## src/rtl/control_defs.sv

```systemverilog
// rtl/control_defs.sv - shared opcodes, state encoding, select codes and output bundle for the control unit
package control_defs;

  typedef enum logic [2:0] {
    F_LO = 3'd0,
    F_HI = 3'd1,
    DEC  = 3'd2,
    EX1  = 3'd3,
    EX2  = 3'd4,
    HALT = 3'd5
  } cu_state_e;

  localparam logic [3:0] OP_LDI = 4'h0;
  localparam logic [3:0] OP_LD  = 4'h1;
  localparam logic [3:0] OP_ST  = 4'h2;
  localparam logic [3:0] OP_ADD = 4'h3;
  localparam logic [3:0] OP_SUB = 4'h4;
  localparam logic [3:0] OP_AND = 4'h5;
  localparam logic [3:0] OP_OR  = 4'h6;
  localparam logic [3:0] OP_INC = 4'h7;
  localparam logic [3:0] OP_DEC = 4'h8;
  localparam logic [3:0] OP_MOV = 4'h9;
  localparam logic [3:0] OP_BRA = 4'hA;
  localparam logic [3:0] OP_BEQ = 4'hB;
  localparam logic [3:0] OP_BNE = 4'hC;
  localparam logic [3:0] OP_HLT = 4'hD;

  localparam logic [1:0] FUN_CLR  = 2'b00;
  localparam logic [1:0] FUN_LOAD = 2'b01;
  localparam logic [1:0] FUN_DEC  = 2'b10;
  localparam logic [1:0] FUN_INC  = 2'b11;

  localparam logic [3:0] ALU_IDLE  = 4'b0001;
  localparam logic [3:0] ALU_PASSB = 4'b0010;
  localparam logic [3:0] ALU_ADD   = 4'b0100;
  localparam logic [3:0] ALU_SUB   = 4'b0110;
  localparam logic [3:0] ALU_AND   = 4'b0111;
  localparam logic [3:0] ALU_OR    = 4'b1000;

  localparam logic [1:0] ARF_PC = 2'd0;
  localparam logic [1:0] ARF_AR = 2'd1;
  localparam logic [1:0] ARF_SP = 2'd2;

  localparam logic [3:0] ARF_EN_PC = 4'b1000;
  localparam logic [3:0] ARF_EN_AR = 4'b0100;
  localparam logic [3:0] ARF_EN_SP = 4'b0010;

  localparam logic [1:0] MUX_ALU = 2'd0;
  localparam logic [1:0] MUX_MEM = 2'd1;
  localparam logic [1:0] MUX_IMM = 2'd2;

  typedef struct packed {
    logic [1:0] mux_a_sel;
    logic [1:0] mux_b_sel;
    logic       mux_c_sel;
    logic [2:0] rf_out_a_sel;
    logic [2:0] rf_out_b_sel;
    logic [1:0] rf_fun_sel;
    logic [3:0] rf_t_sel;
    logic [3:0] rf_r_sel;
    logic [3:0] alu_fun_sel;
    logic [1:0] arf_out_a_sel;
    logic [1:0] arf_out_b_sel;
    logic [1:0] arf_fun_sel;
    logic [3:0] arf_r_sel;
    logic [1:0] ir_funsel;
    logic       ir_enable;
    logic       ir_lh;
    logic       mem_wr;
    logic       mem_cs_n;
  } cu_ctrl_t;

  // R1 sits in the MSB of the enable vector, so index 0 maps to 4'b1000.
  function automatic logic [3:0] rf_onehot(input logic [1:0] idx);
    return 4'b1000 >> idx;
  endfunction

  function automatic logic [3:0] alu_for_op(input logic [3:0] op);
    case (op)
      OP_ADD:  return ALU_ADD;
      OP_SUB:  return ALU_SUB;
      OP_AND:  return ALU_AND;
      OP_OR:   return ALU_OR;
      default: return ALU_IDLE;
    endcase
  endfunction

  function automatic cu_ctrl_t ctrl_idle();
    cu_ctrl_t c;
    c               = '0;
    c.rf_fun_sel    = FUN_LOAD;
    c.arf_fun_sel   = FUN_LOAD;
    c.ir_funsel     = FUN_LOAD;
    c.alu_fun_sel   = ALU_IDLE;
    c.mem_cs_n      = 1'b1;
    return c;
  endfunction

endpackage

```

## src/rtl/cu_decoder.sv

```systemverilog
// rtl/cu_decoder.sv - combinational map from (state, IR high byte, Z) to the datapath control bundle
module cu_decoder
  import control_defs::*;
(
  input  cu_state_e  state_i,
  input  logic       reset_i,
  input  logic [7:0] ir_high_i,
  input  logic       z_i,
  output cu_ctrl_t   ctrl_o
);

  logic [3:0] op;
  logic [1:0] rd;
  logic [1:0] rs;
  logic       take_br;

  assign op = ir_high_i[7:4];
  assign rd = ir_high_i[3:2];
  assign rs = ir_high_i[1:0];

  assign take_br = (op == OP_BRA) || ((op == OP_BEQ) && z_i) || ((op == OP_BNE) && !z_i);

  always_comb begin
    ctrl_o = ctrl_idle();
    // Reset wins over every state so an aborted store never reaches memory.
    if (reset_i) begin
      ctrl_o.arf_fun_sel = FUN_CLR;
      ctrl_o.arf_r_sel   = 4'b1110;
      ctrl_o.rf_fun_sel  = FUN_CLR;
      ctrl_o.rf_r_sel    = 4'b1111;
    end else begin
      case (state_i)
        F_LO, F_HI: begin
          ctrl_o.arf_out_b_sel = ARF_PC;
          ctrl_o.mem_cs_n      = 1'b0;
          ctrl_o.ir_enable     = 1'b1;
          ctrl_o.ir_lh         = (state_i == F_HI);
          ctrl_o.ir_funsel     = FUN_LOAD;
          ctrl_o.arf_r_sel     = ARF_EN_PC;
          ctrl_o.arf_fun_sel   = FUN_INC;
        end
        EX1: begin
          case (op)
            OP_LDI: begin
              ctrl_o.mux_a_sel  = MUX_IMM;
              ctrl_o.rf_r_sel   = rf_onehot(rd);
              ctrl_o.rf_fun_sel = FUN_LOAD;
            end
            OP_LD, OP_ST: begin
              ctrl_o.mux_b_sel   = MUX_IMM;
              ctrl_o.arf_r_sel   = ARF_EN_AR;
              ctrl_o.arf_fun_sel = FUN_LOAD;
            end
            OP_ADD, OP_SUB, OP_AND, OP_OR: begin
              ctrl_o.mux_c_sel    = 1'b0;
              ctrl_o.rf_out_a_sel = {1'b0, rd};
              ctrl_o.rf_out_b_sel = {1'b0, rs};
              ctrl_o.alu_fun_sel  = alu_for_op(op);
              ctrl_o.mux_a_sel    = MUX_ALU;
              ctrl_o.rf_r_sel     = rf_onehot(rd);
              ctrl_o.rf_fun_sel   = FUN_LOAD;
            end
            OP_INC, OP_DEC: begin
              ctrl_o.rf_fun_sel = (op == OP_INC) ? FUN_INC : FUN_DEC;
              ctrl_o.rf_r_sel   = rf_onehot(rd);
            end
            OP_MOV: begin
              ctrl_o.rf_out_b_sel = {1'b0, rs};
              ctrl_o.alu_fun_sel  = ALU_PASSB;
              ctrl_o.mux_a_sel    = MUX_ALU;
              ctrl_o.rf_r_sel     = rf_onehot(rd);
              ctrl_o.rf_fun_sel   = FUN_LOAD;
            end
            OP_BRA, OP_BEQ, OP_BNE: begin
              if (take_br) begin
                ctrl_o.mux_b_sel   = MUX_IMM;
                ctrl_o.arf_r_sel   = ARF_EN_PC;
                ctrl_o.arf_fun_sel = FUN_LOAD;
              end
            end
            default: ;
          endcase
        end
        EX2: begin
          if (op == OP_LD) begin
            ctrl_o.arf_out_b_sel = ARF_AR;
            ctrl_o.mem_cs_n      = 1'b0;
            ctrl_o.mux_a_sel     = MUX_MEM;
            ctrl_o.rf_r_sel      = rf_onehot(rd);
            ctrl_o.rf_fun_sel    = FUN_LOAD;
          end else if (op == OP_ST) begin
            ctrl_o.rf_out_b_sel  = {1'b0, rs};
            ctrl_o.alu_fun_sel   = ALU_PASSB;
            ctrl_o.arf_out_b_sel = ARF_AR;
            ctrl_o.mem_cs_n      = 1'b0;
            ctrl_o.mem_wr        = 1'b1;
          end
        end
        default: ;
      endcase
    end
  end

endmodule

```

## src/rtl/control_unit.sv

```systemverilog
// rtl/control_unit.sv - hardwired fetch/decode/execute sequencer driving the ALU_System datapath
module control_unit
  import control_defs::*;
#(
  parameter bit ILLEGAL_HALT = 1'b1
) (
  input  logic       Clock,
  input  logic       Reset,
  input  logic [7:0] IR_High,
  input  logic [3:0] ALU_ZCNO,
  output logic [1:0] MuxASel,
  output logic [1:0] MuxBSel,
  output logic       MuxCSel,
  output logic [2:0] RF_OutASel,
  output logic [2:0] RF_OutBSel,
  output logic [1:0] RF_FunSel,
  output logic [3:0] RF_TSel,
  output logic [3:0] RF_RSel,
  output logic [3:0] ALU_FunSel,
  output logic [1:0] ARF_OutASel,
  output logic [1:0] ARF_OutBSel,
  output logic [1:0] ARF_FunSel,
  output logic [3:0] ARF_RSel,
  output logic [1:0] IR_Funsel,
  output logic       IR_Enable,
  output logic       IR_LH,
  output logic       Mem_WR,
  output logic       Mem_CS,
  output logic       Halted,
  output logic       Illegal
);

  cu_state_e  state_q, state_d;
  logic       halted_q, halted_d;
  logic       illegal_q, illegal_d;
  logic [3:0] op;
  logic       op_illegal;
  logic       unused_flags;
  cu_ctrl_t   ctrl;

  assign op           = IR_High[7:4];
  assign op_illegal   = (op[3:1] == 3'b111);
  assign unused_flags = ^ALU_ZCNO[2:0];

  always_comb begin
    state_d = state_q;
    case (state_q)
      F_LO: state_d = F_HI;
      F_HI: state_d = DEC;
      DEC:  state_d = EX1;
      EX1: begin
        if (op == OP_LD || op == OP_ST) begin
          state_d = EX2;
        end else if (op == OP_HLT) begin
          state_d = HALT;
        end else if (op_illegal) begin
          state_d = ILLEGAL_HALT ? HALT : F_LO;
        end else begin
          state_d = F_LO;
        end
      end
      EX2:     state_d = F_LO;
      HALT:    state_d = HALT;
      default: state_d = F_LO;
    endcase
  end

  assign illegal_d = (state_q == EX1) && op_illegal;
  assign halted_d  = (state_d == HALT);

  always_ff @(posedge Clock) begin
    if (Reset) begin
      state_q   <= F_LO;
      halted_q  <= 1'b0;
      illegal_q <= 1'b0;
    end else begin
      state_q   <= state_d;
      halted_q  <= halted_d;
      illegal_q <= illegal_d;
    end
  end

  cu_decoder u_decoder (
    .state_i   (state_q),
    .reset_i   (Reset),
    .ir_high_i (IR_High),
    .z_i       (ALU_ZCNO[3]),
    .ctrl_o    (ctrl)
  );

  assign MuxASel     = ctrl.mux_a_sel;
  assign MuxBSel     = ctrl.mux_b_sel;
  assign MuxCSel     = ctrl.mux_c_sel;
  assign RF_OutASel  = ctrl.rf_out_a_sel;
  assign RF_OutBSel  = ctrl.rf_out_b_sel;
  assign RF_FunSel   = ctrl.rf_fun_sel;
  assign RF_TSel     = ctrl.rf_t_sel;
  assign RF_RSel     = ctrl.rf_r_sel;
  assign ALU_FunSel  = ctrl.alu_fun_sel;
  assign ARF_OutASel = ctrl.arf_out_a_sel;
  assign ARF_OutBSel = ctrl.arf_out_b_sel;
  assign ARF_FunSel  = ctrl.arf_fun_sel;
  assign ARF_RSel    = ctrl.arf_r_sel;
  assign IR_Funsel   = ctrl.ir_funsel;
  assign IR_Enable   = ctrl.ir_enable;
  assign IR_LH       = ctrl.ir_lh;
  assign Mem_WR      = ctrl.mem_wr;
  assign Mem_CS      = ctrl.mem_cs_n;
  assign Halted      = halted_q;
  assign Illegal     = illegal_q;

endmodule

```

## config.mk

```make
export PLATFORM = ihp-sg13g2
export DESIGN_NAME = control_unit
export DESIGN_NICKNAME = d
export VERILOG_FILES = /design/src/rtl/control_defs.sv /design/src/rtl/cu_decoder.sv /design/src/rtl/control_unit.sv
export SDC_FILE = /design/constraint.sdc
export NUM_CORES = 1
export LEC_CHECK = 0
export BUFFER_PORTS_ARGS = -buffer_cell sg13g2_buf_2
export CORE_AREA = 20 20 83 86
export CTS_BUF_LIST = sg13g2_buf_8
export CTS_CLUSTER_DIAMETER = 100
export CTS_CLUSTER_SIZE = 7
export DETAILED_ROUTE_END_ITERATION = 8
export DIE_AREA = 0 0 103 106
export HOLD_SLACK_MARGIN = 0.05
export MAX_ROUTING_LAYER = Metal4
export PLACE_DENSITY = 0.67
export SYNTH_ARGS = -nofsm -noshare
export SYNTH_HDL_FRONTEND = slang
export SYNTH_HIERARCHICAL = 1
export SYNTH_SLANG_ARGS = --single-unit
```

## constraint.sdc

```tcl
create_clock -name Clock -period 1.04 [get_ports Clock]
set_input_delay 0.156 -clock Clock [delete_from_list [all_inputs] [get_ports Clock]]
set_output_delay 0.156 -clock Clock [all_outputs]
set_load 0.05 [all_outputs]
```

# After elaboration in Yosys (flattened, before gate mapping)
# Index checks and enable logic that the tools add are counted.
[op_classes]
shift = 1
reduce_logical = 16
eq_ne = 20
mux = 43
[op_table]
columns = ["cell", "n"]
rows = [
  ["$mux 2", 14],
  ["$mux 4", 7],
  ["$eq 4x4->1 const B", 6],
  ["$pmux 6 s2", 2],
  ["$eq 4x3->1 const B", 4],
  ["$pmux 4 s2", 2],
  ["$pmux 4 s4", 1],
  ["$pmux 8 s2", 1],
  ["$pmux 3 s5", 1],
  ["$eq 3x3->1 const B", 4],
  ["$mux 6", 2],
  ["$mux 11", 1],
  ["$mux 3", 3],
  ["$eq 4x2->1 const B", 2],
  ["$pmux 2 s2", 2],
  ["$reduce_or 8->1", 1],
  ["$eq 3x2->1 const B", 2],
  ["$mux 1", 6],
  ["$reduce_or 2->1", 3],
  ["$reduce_or 5->1", 1],
  ["$eq 4x1->1 const B", 1],
  ["$logic_not 4->1", 1],
  ["$reduce_or 4->1", 1],
  ["$shr 4x2->4 const A", 1],
  ["7 further kinds", 11],
]
[word_totals]
output_inout_bits = 43
wordCells = 83
register_bits = 5

# Longest topological paths before layout
# Gate-level depths: netlist (run 1).
[logic_depth]
word_depth = 8
mapped_depth = 5
ltp_nobuf = 4

# Modules after synthesis
# Netlist (run 1), hierarchy kept.
[by_module_without_submodules]
columns = ["mod", "area_each_um2", "cells_per_inst", "seq_area_each_um2", "instances"]
rows = [
  ["cu_decoder", 881.8, 98, 0.0, 1],
  ["control_unit", 450.0, 27, 244.9, 1],
]

# Worst setup path before layout (run 1)
# OpenSTA, ideal clock, no wires.
[synth_path]
path_type = "reg-to-output"
start = "register state_q[1]"
end = "output port MuxASel[1]"
setup_slack_ns = -0.444
path_stages_with_launch = 4
t_required_ns = 0.884
n_path_buf = 0
arrival_time_ns = 1.328
cell_sequence = "dfrbpq_1 > nand3b_1 > nand2b_2 > nor4_1"
[synth_between]
elab_chain_cells = 3
[synth_rtl]
columns = ["item", "line", "source"]
rows = [
  ["from (decl)", "control_unit.sv:33", "cu_state_e state_q, state_d;"],
  ["from (signal assigned)", "control_unit.sv:77", "state_q <= state_d;"],
  ["$eq 3x3->1 / $eq 3x2->1 (equally long branches)", "cu_decoder.sv:32", "case (state_i)"],
  ["$pmux 2 s2 *", "cu_decoder.sv:32", ""],
  ["$mux 11 *", "cu_decoder.sv:26", "if (reset_i) begin"],
  ["to (decl)", "control_unit.sv:11", "output logic [1:0] MuxASel,"],
]
# Mark *: on every way between the ends. The rest lies on a longest branch, timed or not.

# Worst setup path in the final report (run 1)
[layout_path]
start = "register state_q[2]"
end = "output port RF_RSel[0]"
[layout_between]
elab_chain_cells = 3
[layout_rtl]
columns = ["item", "line", "source"]
rows = [
  ["$eq 3x3->1 / $eq 3x2->1 (equally long branches)", "cu_decoder.sv:32", ""],
  ["$pmux 8 s2 *", "cu_decoder.sv:32", ""],
  ["$mux 4 *", "cu_decoder.sv:26", ""],
  ["to (decl)", "control_unit.sv:18", "output logic [3:0] RF_RSel,"],
]
# Marked as above.

==> run summary, run 1 <==
The number of hold buffers added after cts is 0. The switching power of the nets came out at 0.000309 W. The clock net sink count came out at 5.

In this run the biggest area consumer among cell types represents 18.4% of the synthesized area. The areal power density over the cells is 371 mW/mm^2. The maximum number of buffers from clock root to sink is 2. Across the routed clock network, the largest skew measured is 0.00121 ns.

The number of vias per cell is 5.07. Dividing the detail-routed wire length by the instance count gives 22.0 um. Synthesis handed over a netlist of 125 instances. The portion of the clock cycle consumed by the worst path in the final layout came out at 119%. The tightest min-delay check is of the in -> reg type. The number of pins with negative max-slew slack in the final report came out at 0. The fraction of final layout cells with drive strength greater than 1 is 39.2%.

Global routing finished with a remaining overflow of 0. The clock period minus final worst setup slack came out at 1.24 ns. The row count is 16. The unique cell type count in the Yosys netlist is 29. The antenna diode instance count is 0. The die height came out at 106 um. The number of global-route vias before repair is 1033. The total number of vias is 1060. The final weighted congestion of routability-driven global placement came out at 0.664. The overall track demand over capacity in global routing came out at 8.09%. The half-perimeter wire length after detailed placement is 3580 um. The count of nets left with antenna violations once routing finished came out at 0.

The slew of the pin with the lowest slew margin is 0.236 ns. The tightest slew margin relative to the limit came out at 90.6%. Leaving out fill and tap cells, the most frequent cells in the layout are 35 x buf_1, 25 x buf_8, 15 x buf_2, 13 x tielo, 12 x o21ai_1. Per report_power, the sequential group accounts for 28.9% of the total.

The number of max-fanout violations in the final report is 0. The clock slew at the register clock pins of the worst setup and hold paths came out at 0.02 ns. In this run switching power makes up 32.3% of total power. The first global-routing pass estimated 6810 um of wire.

The sequential share of the synthesized area came out at 18.4%. Clock tree synthesis selected as its root buffer the cell buf_8. The number of antenna violations at the first check in global routing is 0.

The total of buffers placed on input and output ports came out at 39. The total clock buffers created by CTS came out at 3. The placeable core region came out at 0.00377 sq mm. The count of inserted tapcells is 0.

A synthesized cell averages 10.7 sq um. The maximum fanout encountered on the critical timing path came out at 4. Yosys attributes the largest share of cell area to dfrbpq_1 18%, buf_1 8.7%, o21ai_1 8.2%, nor2_1 6.5%, nor2b_1 6.1%. The instance count after placement with tap cells included came out at 198.

The final reports fail on negative setup slack. Setup repair after global routing could not meet its margin everywhere. The amount of wire on Metal4 after detailed routing is 126 um. The element type at the critical path start is a register.

The count of final setup violators came out at 21. The starting utilization of the core area is 35.3%. The final total power is 0.000958 W. The worst hold slack came out at 0.367 ns. From synthesis to final layout, the design area changed by 93.9%. From left edge to right edge, the die measures 103 um. The first detailed-routing pass ran for 4 iterations. STA puts the critical path data required time at 0.88 ns.

The count of warnings emitted by yosys came out at 4. Cells fill 68.4% of the core in the end. The final critical-path setup slack came out at -0.201 ns. dfrbpq_1 takes more of the synthesized area than any other cell. The floorplan step defined a die boundary enclosing 0.0109 sq mm. The part of the power in the clock network came out at 29.5%. The max capacitance violation total came out at 0. The H-tree level count came out at 1. The number of top-level pins came out at 57.

The routed design uses 1880 um of Metal3 wire. The net count reported at finish is 224. TritonCTS built the clock tree. The worst voltage drop across the vdd grid is 4.47 mV. Based on the critical path, the design can be clocked at up to 0.806 GHz. The Metal2 routed wirelength after detailed routing is 2600 um. The DRC violation count after routing is 0. The arrival time reported for the critical path endpoint is 1.08 ns. The initial DRC count came out at 43.

The register bit count reported by yosys came out at 5. The post-route non-filler standard cell count is 209. Cell internal power was estimated by the tool at 0.000649 W.

The highest layer used for signal routing is Metal4. The area of the mapped netlist is 0.00133 sq mm. The run finished, with violations left.

The relative contribution of combinational cells to total power came out at 41.6%. The leakage power came out at 103 nW. The worst-case setup slack after placement came out at -0.137 ns.

The pin count of the biggest net entering global routing came out at 9. The path type of the worst setup path is reg -> out. STA classifies the critical path endpoint as a primary output. The number of hold violations in the final report came to 0. The most common library cell in the layout ignoring fill and taps is buf_1.

The latest clock arrival within the worst-skew pair came out at 0.12 ns. The final wirelength is 4610 um.
==> cells by family (layout without fill, tap and decap cells) <==
family	Yosys count	in the layout	share of synthesized area, %
and+or+nand+nor	59	59	40.7
buffers and inverters	29	97	15.9
AOI/OAI and AO/OA	25	25	18.9
DFF	5	5	18.4
xor gates and xnor gates	4	4	4.36
other	3	19	1.63
==> layer usage <==
layer / vias to the layer above / track usage [%]
Metal5: - / -
Metal4: 0 / 0
Metal3: 30 / 8.20
Metal2: 479 / 16.0
Metal1: 551 / -
==> per-stage QoR <==
stage | cell area (sq um) | setup TNS [ns]
2_1_floorplan | 1620 | -0.846
3_3_place_gp | 2040 | -1.18
3_5_place_dp | 2040 | -1.63
4_1_cts | 2530 | -2.14
5_1_grt | 2580 | -4.13
6_report | 2580 | -2.55
==> Yosys cell counts <==
library cell	count
nor2_1	12
nand2_1	4
or2_1	2
nor4_1	2
dfrbpq_1	5
tielo	1
a21o_1	5
nor2_2	1
a22oi_1	1
tiehi	2
buf_2	2
nor3_2	1
xor2_1	4
nor3_1	5
nand3b_1	1
and4_1	1
nand2b_1	5
nor2b_1	9
nand3_1	2
and2_1	8
a21oi_1	6
inv_1	9
o21ai_1	12
nand4_1	4
buf_4	2
or2_2	1
nand2b_2	1
a221oi_1	1
buf_1	16
==> what timing repair did <==
item,4_1_cts,5_1_grt
setup endpoints to repair,23,25
pin swaps,10,4
resized for setup,50,8
setup buffers,5,2
==> final cells by class <==
| class | count | area (sq um) |
|---|---|---|
| sequential | 5 | 250 |
| timing repair buffer | 84 | 1110 |
| multi-input combinational | 88 | 940 |
| tie | 19 | 138 |
| clock buffer | 3 | 70.8 |
| fill | 188 | 1190 |
| clock inverter | 1 | 5.44 |
| inverter | 9 | 63.5 |
==> state kept, by name (all words and copies together), names as in the netlist <==
register	flops
Illegal	1
Halted	1
state_q	3
==> power by group through the flow <==
| stage | combinational, W | sequential (W) | clock, W |
|---|---|---|---|
| final | 0.000398 | 0.000277 | 0.000283 |
| after global routing | 0.000424 | 0.000278 | 0.000302 |
| after CTS | 0.000380 | 0.000277 | 0.000289 |
| after detailed placement | 0.000329 | 0.000279 | 0 |
| after global placement | 0.000320 | 0.000279 | 0 |
| after floorplan | 0.000243 | 0.000287 | 0 |
==> critical path, cell delays in order (launching register included) <==
cell and delay (ns):
dfrbpq_2 0.18, nand3b_1 0.17, a21o_1 0.15, o21ai_1 0.12
buf_2 0.13, a21o_2 0.12, buf_8 0.09
==> worst paths after layout <==
check / startpoint / endpoint / slack (ns) / cells past startpoint
worst min register to register: state_q[0] / Illegal / 0.41 / 3
worst min-delay path: Reset / state_q[0] / 0.37 / 3
worst max-delay path: state_q[2] / RF_RSel[0] / -0.20 / 6
worst max register to register: state_q[1] / state_q[2] / 0.26 / 4
No activity file was read; power rests on OpenSTA's default activity.
==> run 2, diff against run 1 <==
ABC_AREA = 1   (was unset)
PLACE_DENSITY = 0.66   (was 0.67)
==> run 2 against run 1 <==
  * The flow still finishes with violations (negative setup slack)
  * Clock power is essentially flat
  * Sequential share of layout area down 0.17 points
  * Register-to-register slack worse by 0.08 ns
  * Utilization rose by 1.2 points
  * Combinational power is 9.0% lower
  * Maximum frequency rose by 6.7%
  * Flip-flop and latch count unchanged
  * Cell count up 5.7%
  * Global-route usage is 0.62 points higher
  * Design area increased by 1.8%
  * Non-clock buffer count is 6 lower
  * Clock skew about the same
  * Critical endpoint is now RF_OutBSel[1]
  * Largest power group unchanged
==> run summary, run 2 <==
The run finished, with violations left. The final reports fail on negative setup slack. The slew of the pin with the lowest slew margin is 0.201 ns (-0.0352 ns).

The unique cell type count in the Yosys netlist is 22 (-24%). The number of pins with negative max-slew slack in the final report is 0 (unchanged). The number of global-route vias before repair came out at 1048 (+1.5%). The share of the synthesized area in the top cell type came out at 18.8% (+0.36 points). The final instance area came out at 0.00263 sq mm (+1.8%).

The amount of wire on Metal4 after detailed routing is 346 um (+170%). The core utilization of the finished layout is 69.7% (+1.2 points). Counting flops per register, the top entry is state_q. The count of warnings emitted by yosys is 4 (unchanged). The tightest slew margin relative to the limit is 92.0% (+1.4 points).

The most numerous cell type found on the critical path is nor2_2. The total clock buffers created by CTS is 3 (unchanged). The net count reported at finish came to 236 (+5.4%). The first-pass GRT wire length came out at 7270 um (+6.8%). The origin of the critical flop-to-flop path is state_q[1]. The portion of the clock cycle consumed by the worst path in the final layout is 112% (-7.5 points). The half-perimeter wire length after detailed placement came out at 3480 um (-2.6%).

The final critical-path setup slack came out at -0.123 ns (+0.0777 ns). The routed wirelength normalized by instance count is 22.9 um (+4.1%). The most critical setup path has its endpoint at RF_OutBSel[1]. The number of cells produced by synthesis is 140 (+12%).

The arrival time reported for the critical path endpoint came out at 1.01 ns (-0.07 ns). The detailed-routed wire length on Metal3 is 1870 um (-0.43%). The clock period minus final worst setup slack is 1.16 ns (-0.0777 ns).

The Metal2 routed wirelength after detailed routing is 2860 um (+9.7%). The leftover overflow at the end of global routing is 0 (unchanged). The highest layer used for signal routing is Metal4. The most critical setup path has its startpoint at IR_High[7].

The latest clock arrival within the worst-skew pair came out at 0.12 ns (about the same). The maximum number of buffers from clock root to sink was 2 (unchanged). The areal power density over the cells was 350 mW/mm^2 (-5.8%). The DRC violation count after routing came out at 0 (unchanged). The row count is 16 (unchanged). The initial DRC count is 110 (+160%). The number of flip-flops under the largest register name is 3 (unchanged). The antenna diode instance count came out at 0 (unchanged). The commonest cells after synthesis are 31 x nand2_1, 22 x inv_1, 17 x buf_1. In this run the worst hold path is classified as in -> reg. Broken down by cell family, the worst path's largest delay share belongs to simple AND/OR/NAND/NOR gates.

The element type at the critical path start is an input port. The count of final setup violators is 19 (-9.5%). The H-tree level count came out at 1 (unchanged). The fraction of final layout cells with drive strength greater than 1 came to 47.5% (+8.3 points).

The register bit count reported by yosys came out at 5 (unchanged). The library cell with the largest summed area after synthesis is dfrbpq_1. The worst setup skew after layout came out at 0.00135 ns (+0.000147 ns). The maximum cell stage delay along the critical path came to 0.15 ns (-0.03 ns).

The clock net sink count was 5 (unchanged). The maximum clock frequency came to 0.860 GHz (+6.7%). The sequential share of the synthesized area is 18.8% (+0.36 points).

The final wirelength came to 5070 um (+10%). The pin count of the biggest net entering global routing is 9 (unchanged). TritonCTS built the clock tree.

The first-pass iteration count of the detailed router is 4 (unchanged). The overall track demand over capacity in global routing came out at 8.72% (+0.62 points). After synthesis, the cell types taking the most area are dfrbpq_1 19%, nand2_1 17%, buf_1 9.4%, inv_1 9.2%, nor2_1 8.9%.

The most common library cell in the layout ignoring fill and taps is buf_1. The endpoint identified for the worst register-to-register timing path is state_q[2]. The total of buffers placed on input and output ports came out at 39 (unchanged). The number of top-level pins was 57 (unchanged). The number of nets with antenna violations after routing is 0 (unchanged). The maximum fanout encountered on the critical timing path came out at 5 (+1). The reg2reg setup slack is 0.18 ns (-0.08 ns).

The total number of vias came out at 1093 (+3.1%). The critical path required time came out at 0.88 ns (about the same). The logic depth of the worst path, buffers included came out at 10 (+4). The most frequently used flop master after synthesis is dfrbpq_1.

The instance area after placement is 0.00191 sq mm (-6.7%). Setup repair after global routing could not meet its margin everywhere. The count of inserted tapcells came out at 0 (unchanged).

The critical path goes through buf_16 -> inv_8 -> nand2_2 -> nor2_2 -> nor2_2 -> nand3_1 -> buf_2 -> a22oi_1 -> nor2_2 -> buf_8. The die area is 0.0109 sq mm (unchanged). By startpoint and endpoint, the worst setup path is classified as in -> out.

The area of the mapped netlist came out at 0.00131 sq mm (-1.9%). The top cell types in the final layout, fill and taps aside, are 28 x buf_1, 25 x buf_8, 21 x buf_2, 19 x nand2_2, 19 x inv_1. The number of cells on the worst reg-to-reg path is 7 (+3). The number of max-fanout violations in the final report is 0 (unchanged). The number of antenna violations at the first check in global routing came out at 0 (unchanged). The critical path capture point type is a primary output. The overall die width is 103 um (unchanged). The buffer and inverter count on the worst path is 4 (+2). The die height is 106 um (unchanged).

The mean instance size in the synthesized netlist came out at 9.33 sq um (-12%). The clock slew at the register clock pins of the worst setup and hold paths came out at 0.02 ns (about the same). The max capacitance violation total came out at 0 (unchanged). The worst-case setup slack after placement is -0.132 ns (+0.00498 ns).

Among all stages on the critical path, the largest delay is contributed by a22oi_1. The worst voltage drop across the vdd grid came to 1.86 mV (-58%). The starting utilization of the core area came out at 34.6% (-0.67 points). The number of vias per cell is 4.95 (-2.5%).

Among all cell types in the netlist, the one instantiated most often is nand2_1. The placeable core region came out at 0.00377 sq mm (unchanged). The post-synthesis to final-layout area growth is 101%. The number of hold buffers added after cts came to 0 (unchanged). The leakage power is 102 nW (-0.97%).

In this run the clock root is driven by a buf_8. The final weighted congestion of routability-driven global placement is 0.717 (+8.0%). The number of hold violations in the final report is 0 (unchanged).
run 2: layer usage:
| metal | global-route usage (%) | vias up |
|---|---|---|
| Metal4 | 0.874 | 0 |
| Metal3 | 7.70 | 57 |
| Metal1 | - | 562 |
| Metal5 | - | - |
| Metal2 | 18.0 | 474 |
run 2: cell families after synthesis:
kind of cell	Yosys count	share of synthesized area, %
buf+inv	42	20.8
simple gates	79	51.0
other cells	3	1.67
compound gates	11	7.78
flops	5	18.8
run 2: power by group:
group          switching, W  internal [W]  total (W)
combinational      0.000232      0.000131   0.000362
clock             0.0000666      0.000214   0.000281
sequential       0.00000391      0.000273   0.000277
run 2: worst min-delay path by stage:
stage                from      end  slack [ns]  cells past startpoint
floorplan           Reset  Illegal        0.21                      1
CTS                 Reset  Illegal        0.29                      3
global route        Reset  Illegal        0.31                      3
detailed placement  Reset  Illegal        0.41                      3
global placement    Reset  Illegal        0.40                      3
finish              Reset  Illegal        0.28                      3
run 2: stage by stage:
stage	TNS, ns	instances	hold slack [ns]	power [W]
final	-1.32	221	0.281	0.000920
after global routing	-2.20	221	0.309	0.000959
after CTS	-0.584	215	0.288	0.000891
after detailed placement	-1.04	206	0.413	0.000546
after global placement	-0.523	206	0.401	0.000540
after floorplan	-0.615	156	0.212	0.000473
run 2: worst register-to-register path: stages (launching register included):
cell	delay (ns)
dfrbpq_2	0.19
buf_1	0.13
nand2_2	0.09
nor2b_2	0.08
nand3_1	0.08
nand2_1	0.05
nand2_2	0.06
nand2_1	0.04
run 2: what timing repair did:
| item | 4_1_cts | 5_1_grt |
|---|---|---|
| setup buffers | 5 | 7 |
| endpoints found under the setup margin | 21 | 23 |
| cloned | 0 | 0 |
| pin swaps | 12 | 13 |
| gates resized for setup | 74 | 21 |
run 2: area by class of cell:
cell class / count / area [sq um]
inverter: 25 / 178
tie: 19 / 138
fill: 180 / 1140
multi-input combinational: 90 / 911
clock inverter: 1 / 5.44
timing repair buffer: 78 / 1080
clock buffer: 3 / 70.8
sequential: 5 / 250
==> run 3, diff against run 2 <==
SETUP_SLACK_MARGIN = 0.4   (was unset)
==> run 3 against run 2 <==
  * Critical path type is now reg -> out
  * Via count decreased by 1.4%
  * Non-clock buffer count increased by 2
  * Count of clock-buffer cells in the layout unchanged
  * Global-route usage decreased by 0.53 points
  * Clock skew decreased by 0.0011 ns
  * Flip-flop and latch count unchanged
  * Clock power decreased by 2%
  * Sequential power about the same
  * Largest cell class unchanged
  * Combinational power increased by 4%
  * Critical path depth decreased by 4
  * The run still ends with negative setup slack unresolved
==> run summary, run 3 (synthesized netlist as in run 2, its figures left out) <==
The arrival time reported for the critical path endpoint came out at 0.98 ns (-0.03 ns). Leaving out fill and tap cells, the most frequent cell in the layout is buf_8. The cell at the root of the clock tree is buf_8. The number of hold violations in the final report came out at 0 (unchanged). The count of inserted tapcells was 0 (unchanged).

The final reports fail on negative setup slack. The critical path required time was 0.88 ns (about the same). The half-perimeter wire length after detailed placement came to 3320 um (-4.8%). The number of global-route vias before repair is 1086 (+3.6%). The clock net sink count is 5 (unchanged). By startpoint and endpoint, the worst setup path is classified as reg -> out.

The maximum clock frequency is 0.878 GHz (+2.1%). The fraction of final layout cells with drive strength greater than 1 came out at 48.0% (+0.47 points). The worst voltage drop across the vdd grid came out at 1.78 mV (-4.2%). The element type at the critical path start is a register.

The die height is 106 um (unchanged). The library cells used most frequently in the layout, excluding fill and tap cells, are 32 x buf_8, 29 x buf_1, 19 x nand2_2, 17 x inv_1, 16 x nand2_1. The final weighted congestion of routability-driven global placement is 0.659 (-8.1%). The DRC violation count after routing came out at 0 (unchanged). The first-pass iteration count of the detailed router came out at 4 (unchanged). The final total power came to 0.000927 W (+0.78%).

Among all stages on the critical path, the largest delay is contributed by dfrbpq_2. Ranked by flip-flop count, first place goes to state_q. The flow ran to the end, but the final reports show violations. The instance area after placement came out at 0.00191 sq mm (unchanged). The number of antenna violations at the first check in global routing came out at 0 (unchanged). The number of vias per cell was 4.83 (-2.3%). The leftover overflow at the end of global routing came out at 0 (unchanged). The slew of the pin with the lowest slew margin is 0.187 ns (-0.0140 ns). The number of pins with negative max-slew slack in the final report came to 0 (unchanged). The leakage power came out at 97.0 nW (-4.6%). The worst setup skew after layout came out at 0.000259 ns (-0.00109 ns).

The final total negative setup slack came to -1.21 ns (+0.108 ns). The row count is 16 (unchanged). The max capacitance violation total is 0 (unchanged).

The total number of vias is 1078 (-1.4%). The starting utilization of the core area came out at 34.6% (unchanged). Setup repair after global routing could not meet its margin everywhere. The final wirelength is 4550 um (-10%). The number of top-level pins is 57 (unchanged). The number of max-fanout violations in the final report is 0 (unchanged). The post-synthesis to final-layout area growth came out at 108%. The pin count of the biggest net entering global routing is 9 (unchanged).

The portion of the clock cycle consumed by the worst path in the final layout came to 110% (-2.3 points). The critical path goes through inv_4 -> nor3_2 -> nand2_2 -> buf_2 -> o21ai_1 -> buf_4. The maximum number of buffers from clock root to sink was 2 (unchanged). The H-tree level count is 1 (unchanged).

The overall track demand over capacity in global routing is 8.19% (-0.53 points). The total of buffers placed on input and output ports is 39 (unchanged). The maximum cell stage delay along the critical path was 0.19 ns (+0.04 ns). The total clock buffers created by CTS is 3 (unchanged). The clock slew at the register clock pins of the worst setup and hold paths came out at 0.02 ns (about the same). The count of final setup violators is 18 (-1). The overall die width came to 103 um (unchanged).

The areal power density over the cells came out at 341 mW/mm^2 (-2.4%). The tightest slew margin relative to the limit is 92.6% (+0.56 points). The latest clock arrival within the worst-skew pair was 0.12 ns (about the same). TritonCTS built the clock tree. The clock period minus final worst setup slack is 1.14 ns (-0.0235 ns). The number of nets with antenna violations after routing was 0 (unchanged). The routed wirelength normalized by instance count was 20.4 um (-11%). The tightest min-delay check is of the in -> reg type. The net count reported at finish came out at 238 (+0.85%). The final instance area is 0.00271 sq mm (+3.2%). The number of inserted filler cells in the final layout came out at 191 (+6.1%). The final critical-path setup slack was -0.0995 ns (+0.0235 ns). The first-pass GRT wire length is 7080 um (-2.6%).

The number of flip-flops under the largest register name is 3 (unchanged). The antenna diode instance count is 0 (unchanged). The worst setup path is captured at a primary output. The maximum fanout encountered on the critical timing path is 4 (-1). The initial DRC count is 66 (-40%). The placeable core region came out at 0.00377 sq mm (unchanged). The die area came out at 0.0109 sq mm (unchanged).
==> run 3: what timing repair did <==
| action | 4_1_cts | 5_1_grt |
|---|---|---|
| endpoints found under the hold margin | 0 | 0 |
| gates cloned | 0 | 0 |
| resized for setup | 91 | 8 |
| setup buffers | 11 | 5 |
| hold buffers | 0 | 0 |
| endpoints found under the setup margin | 32 | 32 |
| pin swaps | 17 | 9 |
==> run 3: worst paths after layout <==
path	startpoint	to	slack [ns]	depth (start not counted)
max	state_q[0]	ALU_FunSel[1]	-0.1	6
min	Reset	state_q[2]	0.25	4
max reg2reg	state_q[1]	state_q[2]	0.19	8
min reg2reg	state_q[2]	state_q[1]	0.44	3
==> run 3: through the flow <==
step | instances | setup slack [ns] | utilization (%) | hold slack (ns)
detailed placement | 203 | -0.105 | 50.6 | 0.421
floorplan | 156 | -0.150 | - | 0.212
CTS | 218 | -0.0362 | 69.9 | 0.293
finish | 223 | -0.0995 | 71.9 | 0.254
global placement | 203 | -0.0831 | 50.6 | 0.419
global route | 223 | -0.163 | 71.9 | 0.283
==> run 3: layout make-up <==
cell class / count / area, sq um / area share, %
Clock buffer: 3 / 70.8 / 2.61
Clock inverter: 1 / 5.44 / 0.201
Inverter: 25 / 171 / 6.28
Multi-Input combinational cell: 90 / 905 / 33.4
Sequential cell: 5 / 250 / 9.22
Tie cell: 19 / 138 / 5.08
Timing Repair Buffer: 80 / 1170 / 43.2
==> run 3: power breakdown <==
group	internal (W)	total [W]	switching [W]
sequential	0.000273	0.000278	0.00000480
combinational	0.000149	0.000376	0.000227
clock	0.000214	0.000274	0.0000596
==> run 3: worst max-delay path, delay by kind of cell (launching register included) <==
kind                   cells  cell delay, ns
buffers and inverters      3            0.29
AND/OR/NAND/NOR            2            0.23
flip-flops                 1            0.19
AO/OA/AOI/OAI              1            0.15
==> run 3: per-layer routing <==
layer,GRT usage [%],wire length (um),up-vias
Metal1,-,-,564
Metal2,16.0,2560,480
Metal3,8.43,1840,34
Metal4,0,155,0
Metal5,-,0,-
